## src/rtl/data_sampling_if.sv

```systemverilog
// Serial-sampler signal bundle: raw line and control in, oversample counters and voted bit out.
// The master side drives the line and controls; the slave side is the sampler.
interface data_sampling_if #(
   parameter int unsigned PRESCALE_WIDTH = 6
);
   logic                      RX_IN;
   logic [PRESCALE_WIDTH-1:0] Prescale;
   logic                      Enable;
   logic [PRESCALE_WIDTH-1:0] edge_cnt;
   logic [3:0]                bit_cnt;
   logic                      sampled_bit;
   logic                      sample_valid;

   modport master (
      output RX_IN, Prescale, Enable,
      input  edge_cnt, bit_cnt, sampled_bit, sample_valid
   );

   modport slave (
      input  RX_IN, Prescale, Enable,
      output edge_cnt, bit_cnt, sampled_bit, sample_valid
   );
endinterface

```

## src/rtl/data_sampling.sv

```systemverilog
// Oversampling UART bit sampler: synchronises RX_IN and takes three mid-bit samples.
// It emits a majority-voted bit with a one-cycle strobe once per bit period.
module data_sampling #(
   parameter int unsigned PRESCALE_WIDTH = 6
) (
   input logic            CLK,
   input logic            RST,
   data_sampling_if.slave bus
);
   localparam logic [PRESCALE_WIDTH-1:0] P8  = PRESCALE_WIDTH'(8);
   localparam logic [PRESCALE_WIDTH-1:0] P16 = PRESCALE_WIDTH'(16);
   localparam logic [PRESCALE_WIDTH-1:0] P32 = PRESCALE_WIDTH'(32);
   localparam logic [PRESCALE_WIDTH-1:0] One = PRESCALE_WIDTH'(1);
   localparam logic [PRESCALE_WIDTH-1:0] Two = PRESCALE_WIDTH'(2);

   logic                      sync1_q, rx_s;
   logic                      en_q;
   logic                      en_rise, wrap;
   logic [PRESCALE_WIDTH-1:0] p_q, p_d, half;
   logic [PRESCALE_WIDTH-1:0] edge_q, edge_d;
   logic [3:0]                bit_q, bit_d;
   logic                      s0_q, s0_d, s1_q, s1_d, s2_q, s2_d;
   logic                      sbit_q, sbit_d;
   logic                      valid_q, valid_d;

   function automatic logic [PRESCALE_WIDTH-1:0] legal_p(input logic [PRESCALE_WIDTH-1:0] p);
      if (p == P16 || p == P32) return p;
      return P8;
   endfunction

   function automatic logic maj3(input logic a, input logic b, input logic c);
      return (a & b) | (a & c) | (b & c);
   endfunction

   always_comb begin
      en_rise = bus.Enable & ~en_q;
      p_d     = en_rise ? legal_p(bus.Prescale) : p_q;
      half    = p_q >> 1;
      wrap    = (edge_q == p_q - One);
      edge_d  = '0;
      bit_d   = '0;
      valid_d = 1'b0;
      sbit_d  = sbit_q;
      s0_d    = s0_q;
      s1_d    = s1_q;
      s2_d    = s2_q;
      // The rising cycle only restarts the counters; the new P governs from the next cycle on.
      if (bus.Enable && !en_rise) begin
         edge_d = wrap ? '0 : edge_q + One;
         bit_d  = (wrap && bit_q != 4'd15) ? bit_q + 4'd1 : bit_q;
         if (edge_q == half - Two) s0_d = rx_s;
         if (edge_q == half - One) s1_d = rx_s;
         if (edge_q == half) begin
            s2_d    = rx_s;
            sbit_d  = maj3(s0_q, s1_q, s2_d);
            valid_d = 1'b1;
         end
      end
   end

   always_ff @(posedge CLK or posedge RST) begin
      if (RST) begin
         sync1_q <= 1'b1;
         rx_s    <= 1'b1;
         en_q    <= 1'b0;
         p_q     <= P8;
         edge_q  <= '0;
         bit_q   <= '0;
         s0_q    <= 1'b1;
         s1_q    <= 1'b1;
         s2_q    <= 1'b1;
         sbit_q  <= 1'b1;
         valid_q <= 1'b0;
      end else begin
         sync1_q <= bus.RX_IN;
         rx_s    <= sync1_q;
         en_q    <= bus.Enable;
         p_q     <= p_d;
         edge_q  <= edge_d;
         bit_q   <= bit_d;
         s0_q    <= s0_d;
         s1_q    <= s1_d;
         s2_q    <= s2_d;
         sbit_q  <= sbit_d;
         valid_q <= valid_d;
      end
   end

   assign bus.edge_cnt     = edge_q;
   assign bus.bit_cnt      = bit_q;
   assign bus.sampled_bit  = sbit_q;
   assign bus.sample_valid = valid_q;
endmodule

```

## src/flat_wrapper.sv

```systemverilog
// flat-port wrapper written by rule: the top's interface ports become plain ports
module data_sampling_flat 
#(
   parameter int unsigned PRESCALE_WIDTH = 6
)
  (CLK, RST, bus_RX_IN, bus_Prescale, bus_Enable, bus_edge_cnt, bus_bit_cnt, bus_sampled_bit, bus_sample_valid);
  data_sampling_if #(.PRESCALE_WIDTH(PRESCALE_WIDTH)) bus_i ();
  input logic CLK;
  input logic RST;
  input wire logic [$bits(bus_i.RX_IN)-1:0] bus_RX_IN;
  input wire logic [$bits(bus_i.Prescale)-1:0] bus_Prescale;
  input wire logic [$bits(bus_i.Enable)-1:0] bus_Enable;
  output wire logic [$bits(bus_i.edge_cnt)-1:0] bus_edge_cnt;
  output wire logic [$bits(bus_i.bit_cnt)-1:0] bus_bit_cnt;
  output wire logic [$bits(bus_i.sampled_bit)-1:0] bus_sampled_bit;
  output wire logic [$bits(bus_i.sample_valid)-1:0] bus_sample_valid;
  assign bus_i.RX_IN = bus_RX_IN;
  assign bus_i.Prescale = bus_Prescale;
  assign bus_i.Enable = bus_Enable;
  assign bus_edge_cnt = bus_i.edge_cnt;
  assign bus_bit_cnt = bus_i.bit_cnt;
  assign bus_sampled_bit = bus_i.sampled_bit;
  assign bus_sample_valid = bus_i.sample_valid;
  data_sampling #(.PRESCALE_WIDTH(PRESCALE_WIDTH)) u_core (.CLK(CLK), .RST(RST), .bus(bus_i));
endmodule
```

## config.mk

```make
export PLATFORM = ihp-sg13g2
export DESIGN_NAME = data_sampling_flat
export DESIGN_NICKNAME = d
export VERILOG_FILES = /design/src/rtl/data_sampling_if.sv /design/src/rtl/data_sampling.sv /design/src/flat_wrapper.sv
export SDC_FILE = /design/constraint.sdc
export NUM_CORES = 1
export LEC_CHECK = 0
export ABC_CLOCK_PERIOD_IN_PS = 900
export BUFFER_PORTS_ARGS = -buffer_cell sg13g2_buf_2
export CORE_MARGIN = 35
export CORE_UTILIZATION = 30
export DETAILED_ROUTE_END_ITERATION = 6
export GPL_ROUTABILITY_DRIVEN = 0
export GPL_TIMING_DRIVEN = 0
export PLACE_DENSITY = 0.5
export SLEW_MARGIN = 20
export SYNTH_ARGS = -nofsm -noshare
export SYNTH_HDL_FRONTEND = slang
export SYNTH_SLANG_ARGS = --single-unit
```

## constraint.sdc

```tcl
create_clock -name CLK -period 0.9 [get_ports CLK]
set_input_delay 0.27 -clock CLK [delete_from_list [all_inputs] [get_ports CLK]]
set_output_delay 0.27 -clock CLK [all_outputs]
set_load 0.005 [all_outputs]
```

==> flow_metrics.py, run 1 <==
metrics = {
    "timing": {
        "max_slew.worst_pin.slew_ps": 225,
        "setup_ws_ps": -253,
        "slew_violations": 0,
        "finalSetupTns_ps": -2120,
        "hold_viol_final": 0,
        "max-slew-margin-rel": 0.910,
        "timing.final.crit_share": 1.28,
        "min_period_ps": 1150,
        "drv_fanout": 0,
        "fmax_ghz": 0.867,
        "fin_skew_ps": 2.81,
        "finalSetupViolCount": 11,
        "rsz0062_at_grt": "yes",
    },
    "route": {
        "drcViolationCount": 0,
        "drt_first_pass_iters": 4,
        "wl_per_cell_um": 25.8,
        "wl_mm": 4.74,
        "num_vias": 1096,
        "vias_per_cell": 5.96,
        "drt_iter0_markers": 47,
        "ant_nets": 0,
    },
    "final_layout": {
        "drive_gt1_frac": 0.304,
        "seqCellArea_sq_um": 991,
        "antennaDiodeCount": 0,
        "finish.utilization": 0.416,
        "fill_cells": 434,
        "syn2layout_area_growth_pct": 31.9,
        "multi_input_area_sq_um": 980,
        "fin_nets": 194,
    },
    "setup_path": {
        "critPathCaptureType": "register",
        "path_max_fanout": 8,
        "crit_top_cell": "buf_2",
        "crit_path_max_incr_delay_ps": 220,
        "crit_slowest_cell": "dfrbpq_2",
        "cp-start-kind": "register",
        "crit_arrival_ps": 1220,
        "worstPathRequired_ps": 960,
        "crit_chain": "xnor2_1, buf_2, nand2_1, nand4_1, buf_2, buf_8, or4_1, a21oi_1",
        "crit_type": "reg -> reg",
    },
    "place": {
        "hpwlAfterDp_mm": 3.40,
        "dp_slack_ps": -526,
        "io_buffers": 21,
    },
    "floorplanning": {
        "coreArea_sq_um": 6590,
        "pin_count": 22,
        "dieArea_sq_um": 23500,
        "die_w_um": 153,
        "taps": 0,
        "rows": 21,
        "die_h_um": 153,
        "initial_core_util": 0.315,
    },
    "power": {
        "finalPower_mw": 1.78,
        "total_leakage_power_nw": 252,
        "vdd_drop_max_mv": 6.54,
        "power_density_nw_per_um2": 650,
    },
    "cts": {
        "cts_tree": "done",
        "cts_max_level": 2,
        "cts_root_buf": "buf_4",
        "path_clk_slew_ps": 40,
        "cts_sinks": 20,
        "clk_latency_ps": 190,
        "numCtsBuffers": 5,
        "clockBufferDepth": 2,
    },
    "grt": {
        "grt-busiest-layer": "Metal2",
        "grt_use_metal3": 0.0368,
        "grt-ovfl-total": 0,
        "grt_max_degree": 9,
        "grt_antenna_before_repair": 0,
        "use_metal2": 0.0747,
        "gr-usage-all-layers": 0.0269,
        "grt_pass1_wl_mm": 7.02,
        "grt_pass1_vias": 1030,
        "grtUsagemetal4": 0,
    },
    "synthesis": {
        "synth_warnings": 1,
        "syn_avg_cell_area_sq_um": 16.8,
        "ys.flop_type": "dfrbpq_1",
        "synth_top_area_frac": 0.471,
        "yosys.area.top_type": "dfrbpq_1",
        "seq_area_frac_synth": 0.471,
        "syn_nets": 134,
        "synth_cell_type_count": 30,
        "synthCells": 124,
        "yosysMostFrequentCell": "dfrbpq_1",
        "netlist_top_cells_area": "dfrbpq_1, o21ai_1, xor2_1",
        "ys_ff_latch": 20,
        "syn-cell-area_sq_um": 2080,
        "yosys-top-cells-count": "dfrbpq_1, o21ai_1, a21oi_1, nand2_1",
    },
    "status": {
        "violations": "setup timing",
        "status": "complete, but fails checks",
    },
    "run": {
        "drv_cap": 0,
    },
    "worst_hold_path": {
        "hold_class": "in -> reg",
    },
}
==> worst max-delay path, delay by kind of cell (launching register included) <==
family / cells / cell delay, ps
buffers and inverters: 3 / 310
flip-flops: 1 / 220
AND/OR/NAND/NOR: 3 / 320
AO/OA/AOI/OAI: 1 / 70
XOR/XNOR: 1 / 120
==> cells in the final DEF, fill, tap and decap left out, types with 3 or more instances in the layout <==
cell      instances
nand4_1           4
buf_4             6
o21ai_1          10
buf_8             4
nand2_1           8
nor2_1            7
nand3b_1          5
a21oi_2           3
mux2_1            3
nor4_2            3
inv_1             7
a21oi_1           6
and3_1            3
nand2b_1          4
dfrbpq_1         14
xor2_1            6
buf_1            29
nand3_1           5
buf_2            27
dfrbpq_2          6
==> logic make-up after synthesis <==
| group | after synthesis | synth area share |
|---|---|---|
| compound gates | 22 | 0.103 |
| xor+xnor | 8 | 0.0558 |
| buf+inv | 16 | 0.0794 |
| flops | 20 | 0.471 |
| mux | 3 | 0.0262 |
| simple gates | 55 | 0.264 |
==> through the flow <==
stage / hold slack, ps / instance area, sq um / cells
3_5_place_dp: 190 / 2350 / 153
4_1_cts: 183 / 2710 / 179
6_report: 189 / 2740 / 184
2_1_floorplan: 184 / 2100 / 124
5_1_grt: 180 / 2740 / 184
3_3_place_gp: 184 / 2290 / 145
==> power breakdown <==
part | internal (mW) | total (mW) | switching (mW)
sequential | 1.23 | 1.24 | 0.0127
clock | 0.229 | 0.431 | 0.202
combinational | 0.0536 | 0.109 | 0.0552
total | 1.51 | 1.78 | 0.270
==> layout make-up <==
class | instances | area share
multi-input cells | 88 | 0.357
clock buffers | 7 | 0.0317
flip-flops and latches | 20 | 0.361
plain buffers | 4 | 0.0251
inverters | 8 | 0.0165
repair buffers | 57 | 0.208
==> repair_timing <==
| item | CTS | global route |
|---|---|---|
| endpoints found under the setup margin | 19 | 12 |
| gates resized for setup | 26 | 5 |
| hold buffers | 0 | 0 |
| setup buffers | 23 | 6 |
| pin swaps | 13 | 8 |
==> state kept, by name, summed over array words and instances (netlist names) <==
name,flops
u_core.rx_s,1
u_core.bus.sample_valid,1
u_core.bus.edge_cnt,6
u_core.s0_q,1
u_core.bus.sampled_bit,1
u_core.p_q,3
u_core.en_q,1
u_core.bus.bit_cnt,4
u_core.s1_q,1
u_core.sync1_q,1
==> final timing paths <==
path | to | slack (ps) | startpoint | cells past startpoint
worst max register to register | u_core.bus.edge_cnt[5]$_DFF_PP0_ | -250 | u_core.p_q[5]$_DFFE_PP0P_ | 8
worst min register to register | u_core.rx_s$_DFF_PP1_ | 200 | u_core.sync1_q$_DFF_PP1_ | 0
min in group asynchronous | u_core.p_q[4]$_DFFE_PP0P_ | 360 | RST | 2
worst max-delay path | u_core.bus.edge_cnt[5]$_DFF_PP0_ | -250 | u_core.p_q[5]$_DFFE_PP0P_ | 8
max in group asynchronous | u_core.bus.bit_cnt[0]$_DFFE_PP0P_ | 50 | RST | 4
worst min-delay path | u_core.sync1_q$_DFF_PP1_ | 190 | bus_RX_IN | 2
==> routing by layer <==
layer | vias up | wire [um]
Metal5 | - | 0
Metal4 | 0 | 91
Metal3 | 22 | 1820
Metal2 | 505 | 2820
Metal1 | 569 | -
Power figures use the tool's default switching activity.
==> run 2, diff against run 1 <==
Settings changed: CELL_PAD_IN_SITES_DETAIL_PLACEMENT set to 0, CELL_PAD_IN_SITES_GLOBAL_PLACEMENT set to 2, CORE_MARGIN 35 to 20, PLACE_DENSITY 0.5 to 0.71.
==> flow_metrics.py, run 2 (synthesized netlist as in run 1, its figures left out) <==
metrics = {
    "cts": {
        "clk_latency_ps": 190,
        "clockBufferDepth": 2,
        "cts.hold.buffers_added": 0,
        "cts_tree": "done",
        "cts_sinks": 20,
        "cts_root_buf": "buf_4",
        "numCtsBuffers": 5,
        "cts_max_level": 2,
        "path_clk_slew_ps": 50,
    },
    "setup_path": {
        "critPathCaptureType": "register",
        "crit_arrival_ps": 1300,
        "crit_path_max_incr_delay_ps": 210,
        "crit_slowest_cell": "dfrbpq_2",
        "path_max_fanout": 7,
        "worstPathRequired_ps": 970,
        "crit_type": "reg -> reg",
        "crit_chain": "buf_16, nand3b_1, or3_1, nand4_1, buf_8, or4_1, a21oi_2",
        "cp-start-kind": "register",
    },
    "floorplanning": {
        "dieArea_sq_um": 15200,
        "die_w_um": 123,
        "taps": 0,
        "coreArea_sq_um": 6590,
        "die_h_um": 123,
        "pin_count": 22,
        "rows": 21,
        "initial_core_util": 0.315,
    },
    "timing": {
        "rsz0062_at_grt": "yes",
        "drv_fanout": 0,
        "min_period_ps": 1220,
        "hold_viol_final": 0,
        "slew_violations": 0,
        "fmax_ghz": 0.818,
        "max_slew.worst_pin.slew_ps": 235,
        "setup_ws_ps": -322,
        "fin_skew_ps": 5.34,
        "max-slew-margin-rel": 0.906,
        "finalSetupViolCount": 10,
        "timing.final.crit_share": 1.36,
    },
    "grt": {
        "grt-busiest-layer": "Metal2",
        "gr-usage-all-layers": 0.0408,
        "grt_use_metal3": 0.0655,
        "grt_pass1_wl_mm": 6.92,
        "grtUsagemetal4": 0.00246,
        "grt_antenna_before_repair": 0,
        "grt-ovfl-total": 0,
        "use_metal2": 0.0996,
        "grt_max_degree": 9,
        "grt_pass1_vias": 1112,
    },
    "worst_hold_path": {
        "hold_class": "in -> reg",
    },
    "final_layout": {
        "final_common_cell": "buf_1",
        "largest_reg_flops": 6,
        "syn2layout_area_growth_pct": 31.8,
        "finalNonFillerCells": 182,
        "fin_nets": 191,
        "drive_gt1_frac": 0.275,
        "layout_common_cells": "buf_1, buf_2, dfrbpq_1",
        "antennaDiodeCount": 0,
    },
    "route": {
        "num_vias": 1112,
        "vias_per_cell": 6.11,
        "wl_per_cell_um": 24.6,
        "ant_nets": 0,
        "drt_iter0_markers": 114,
        "drt_first_pass_iters": 4,
        "drcViolationCount": 0,
        "wl_mm": 4.47,
    },
    "status": {
        "violations": "setup timing",
        "status": "complete, but fails checks",
    },
    "place": {
        "place_inst": 153,
        "hpwlAfterDp_mm": 3.01,
        "io_buffers": 21,
    },
    "power": {
        "power_density_nw_per_um2": 661,
        "finalPower_mw": 1.81,
        "total_leakage_power_nw": 252,
        "vdd_drop_max_mv": 4.88,
    },
    "run": {
        "drv_cap": 0,
    },
}
[run 2: cell types whose count changed in the layout (fill, tap and decap cells not counted), sizes merged]
cell  change
buf       -2
[run 2: per-layer routing]
metal	wire [um]	share of wire	vias to the layer above
Metal1	-	-	567
Metal2	2270	0.51	498
Metal3	1960	0.44	47
Metal4	248	0.055	0
Metal5	0	0	-
[run 2: stage by stage]
step	hold slack, ps	util	worst slack (ps)	cell area [sq um]	TNS, ps
global placement	185	0.347	-280	2290	-4770
detailed placement	190	0.356	-527	2350	-5400
finish	178	0.416	-322	2740	-2490
floorplan	184	-	-120	2100	-932
global route	166	0.416	-384	2740	-3080
CTS	172	0.408	-323	2690	-2370
[run 2: worst max-delay path, delay by kind of cell, from the launching register on]
kind,cells,cell delay [ps]
compound gates,1,70
simple gates,4,590
flops,1,210
buf+inv,2,230
[run 2: worst paths after layout]
kind	startpoint	endpoint	slack [ps]	cells past startpoint
max	u_core.bus.edge_cnt[4]$_DFF_PP0_	u_core.bus.edge_cnt[5]$_DFF_PP0_	-320	7
min	bus_RX_IN	u_core.sync1_q$_DFF_PP1_	180	2
max reg2reg	u_core.bus.edge_cnt[4]$_DFF_PP0_	u_core.bus.edge_cnt[5]$_DFF_PP0_	-320	7
min reg2reg	u_core.sync1_q$_DFF_PP1_	u_core.rx_s$_DFF_PP1_	210	0
max in group asynchronous	RST	u_core.bus.sampled_bit$_DFFE_PP1P_	160	4
min in group asynchronous	RST	u_core.bus.bit_cnt[3]$_DFFE_PP0P_	430	3
[run 2: what timing repair did]
item                       in CTS  in global routing
pin swaps                      15                  7
setup buffers                  69                  8
hold endpoints to repair        0                  0
resized for setup              26                  3
setup endpoints to repair      11                 10
[run 2: layout make-up]
class / count / area [sq um]
Buffer: 4 / 68.9
Clock buffer: 8 / 94.3
Fill cell: 434 / 3850
Inverter: 8 / 45.4
Multi-Input combinational cell: 88 / 980
Sequential cell: 20 / 989
Timing Repair Buffer: 54 / 562
[run 2: power breakdown]
part           internal (mW)  switching [mW]  total (mW)
registers               1.23          0.0135        1.24
clock network          0.242           0.217       0.459
logic                 0.0560          0.0530       0.109
==> run 3, diff against run 2 <==
Settings changed: ABC_CLOCK_PERIOD_IN_PS 900 to 1400, CORE_UTILIZATION 30 to 28, PLACE_DENSITY 0.71 to 0.64.
Clock period 0.9 ns to 1.4 ns, I/O delays scaled along.
==> flow_metrics.py, run 3 (synthesized netlist as in run 1, its figures left out) <==
metrics = {
    "cts": {
        "cts.hold.buffers_added": 0,
        "clockBufferDepth": 2,
        "cts_max_level": 2,
        "cts_sinks": 20,
        "cts_root_buf": "buf_4",
        "cts_tree": "done",
        "cts_setup_buffers": 0,
        "numCtsBuffers": 5,
        "clk_latency_ps": 190,
        "path_clk_slew_ps": 50,
    },
    "timing": {
        "slew_violations": 0,
        "finalSetupViolCount": 0,
        "min_period_ps": 1350,
        "setup_ws_ps": 54.5,
        "max-slew-margin-rel": 0.904,
        "fin_skew_ps": 7.03,
        "fmax_ghz": 0.743,
        "rsz0062_at_grt": "yes",
        "hold_viol_final": 0,
        "finalSetupTns_ps": 0,
        "timing.final.crit_share": 0.961,
        "drv_fanout": 0,
        "max_slew.worst_pin.slew_ps": 240,
    },
    "route": {
        "ant_nets": 0,
        "drt_iter0_markers": 72,
        "drcViolationCount": 0,
        "wl_per_cell_um": 25.6,
        "wl_mm": 4.05,
        "num_vias": 984,
        "drt_first_pass_iters": 4,
        "vias_per_cell": 6.23,
    },
    "final_layout": {
        "fin_area_sq_um": 2420,
        "layout_common_cells": "buf_2, dfrbpq_1, buf_4, o21ai_1",
        "drive_gt1_frac": 0.253,
        "fin_nets": 170,
        "antennaDiodeCount": 0,
        "largest_reg_flops": 6,
        "finish.utilization": 0.339,
        "multi_input_area_sq_um": 945,
        "fill_cells": 494,
        "seqCellArea_sq_um": 980,
        "syn2layout_area_growth_pct": 16.5,
        "final_common_cell": "buf_2",
    },
    "grt": {
        "grt-busiest-layer": "Metal2",
        "grt-ovfl-total": 0,
        "grt_pass1_vias": 973,
        "grt_max_degree": 9,
        "use_metal2": 0.0928,
        "gr-usage-all-layers": 0.0368,
        "grtUsagemetal4": 0.000300,
        "grt_pass1_wl_mm": 6.36,
        "grt_antenna_before_repair": 0,
        "grt_use_metal3": 0.0586,
    },
    "place": {
        "io_buffers": 21,
        "dp_slack_ps": -22.7,
        "dpl_cell_area_sq_um": 2330,
        "hpwlAfterDp_mm": 3.14,
    },
    "floorplanning": {
        "rows": 22,
        "dieArea_sq_um": 15900,
        "taps": 0,
        "coreArea_sq_um": 7150,
        "die_w_um": 126,
        "die_h_um": 126,
        "initial_core_util": 0.291,
        "pin_count": 22,
    },
    "run": {
        "drv_cap": 0,
    },
    "power": {
        "power_density_nw_per_um2": 462,
        "total_leakage_power_nw": 301,
        "vdd_drop_max_mv": 5.27,
        "finalPower_mw": 1.12,
    },
    "setup_path": {
        "reg2reg_slack_ps": 50,
        "crit_slowest_cell": "dfrbpq_1",
        "cp-start-kind": "register",
        "crit_family": "simple AND/OR/NAND/NOR gates",
        "crit_path_max_incr_delay_ps": 270,
        "crit_path_start": "u_core.p_q[5]$_DFFE_PP0P_",
        "critPathCaptureType": "register",
        "r2r.worst_path.cells": 7,
        "crit_type": "reg -> reg",
        "worstPathRequired_ps": 1440,
        "rr_endpoint": "u_core.bus.bit_cnt[2]$_DFFE_PP0P_",
        "r2r_start": "u_core.p_q[5]$_DFFE_PP0P_",
        "crit_chain": "xnor2_1, or3_1, nand4_1, buf_4, buf_2, and3_1, a221oi_1",
        "path_max_fanout": 8,
        "crit_arrival_ps": 1390,
        "crit_buf_inv": 2,
    },
    "worst_hold_path": {
        "hold_class": "reg -> reg",
        "hp-start": "u_core.sync1_q$_DFF_PP1_",
        "hold_path_depth": 0,
        "hold_end": "u_core.rx_s$_DFF_PP1_",
    },
    "status": {
        "status": "complete, no violations",
    },
}
run 3: worst max path at each step:
stage                                                    end  slack, ps  depth (start not counted)
after global placement    u_core.bus.sampled_bit$_DFFE_PP1P_         90                          6
after global routing       u_core.bus.bit_cnt[2]$_DFFE_PP0P_        -10                          9
final                      u_core.bus.bit_cnt[2]$_DFFE_PP0P_         50                          7
after CTS                  u_core.bus.bit_cnt[2]$_DFFE_PP0P_         40                          9
after detailed placement   u_core.bus.bit_cnt[2]$_DFFE_PP0P_        -20                          9
after floorplan           u_core.bus.sampled_bit$_DFFE_PP1P_        310                          5
run 3: routing by layer:
metal	routed length (um)	up-vias	share of wire
Metal1	-	517	-
Metal3	1800	25	0.44
Metal5	0	-	0
Metal4	120	0	0.030
Metal2	2130	442	0.53
run 3: layout make-up:
type,count,area share
flip-flops and latches,20,0.404
clock buffers,5,0.0300
plain buffers,8,0.0502
repair buffers,29,0.107
multi-input cells,88,0.390
inverters,8,0.0180
run 3: what timing repair did:
item	CTS	global route
gates resized for setup	2	3
pin swaps	0	1
setup endpoints to repair	4	6
endpoints found under the hold margin	0	0
run 3: stage by stage:
| step | hold slack (ps) | cells |
|---|---|---|
| 6_report | 198 | 158 |
| 4_1_cts | 198 | 158 |
| 5_1_grt | 207 | 158 |
| 3_3_place_gp | 185 | 145 |
| 2_1_floorplan | 184 | 124 |
| 3_5_place_dp | 184 | 153 |
run 3: power breakdown:
part           switching, mW  total (mW)  internal [mW]
logic                 0.0305      0.0603         0.0297
registers            0.00841       0.798          0.789
clock network          0.131       0.262          0.131
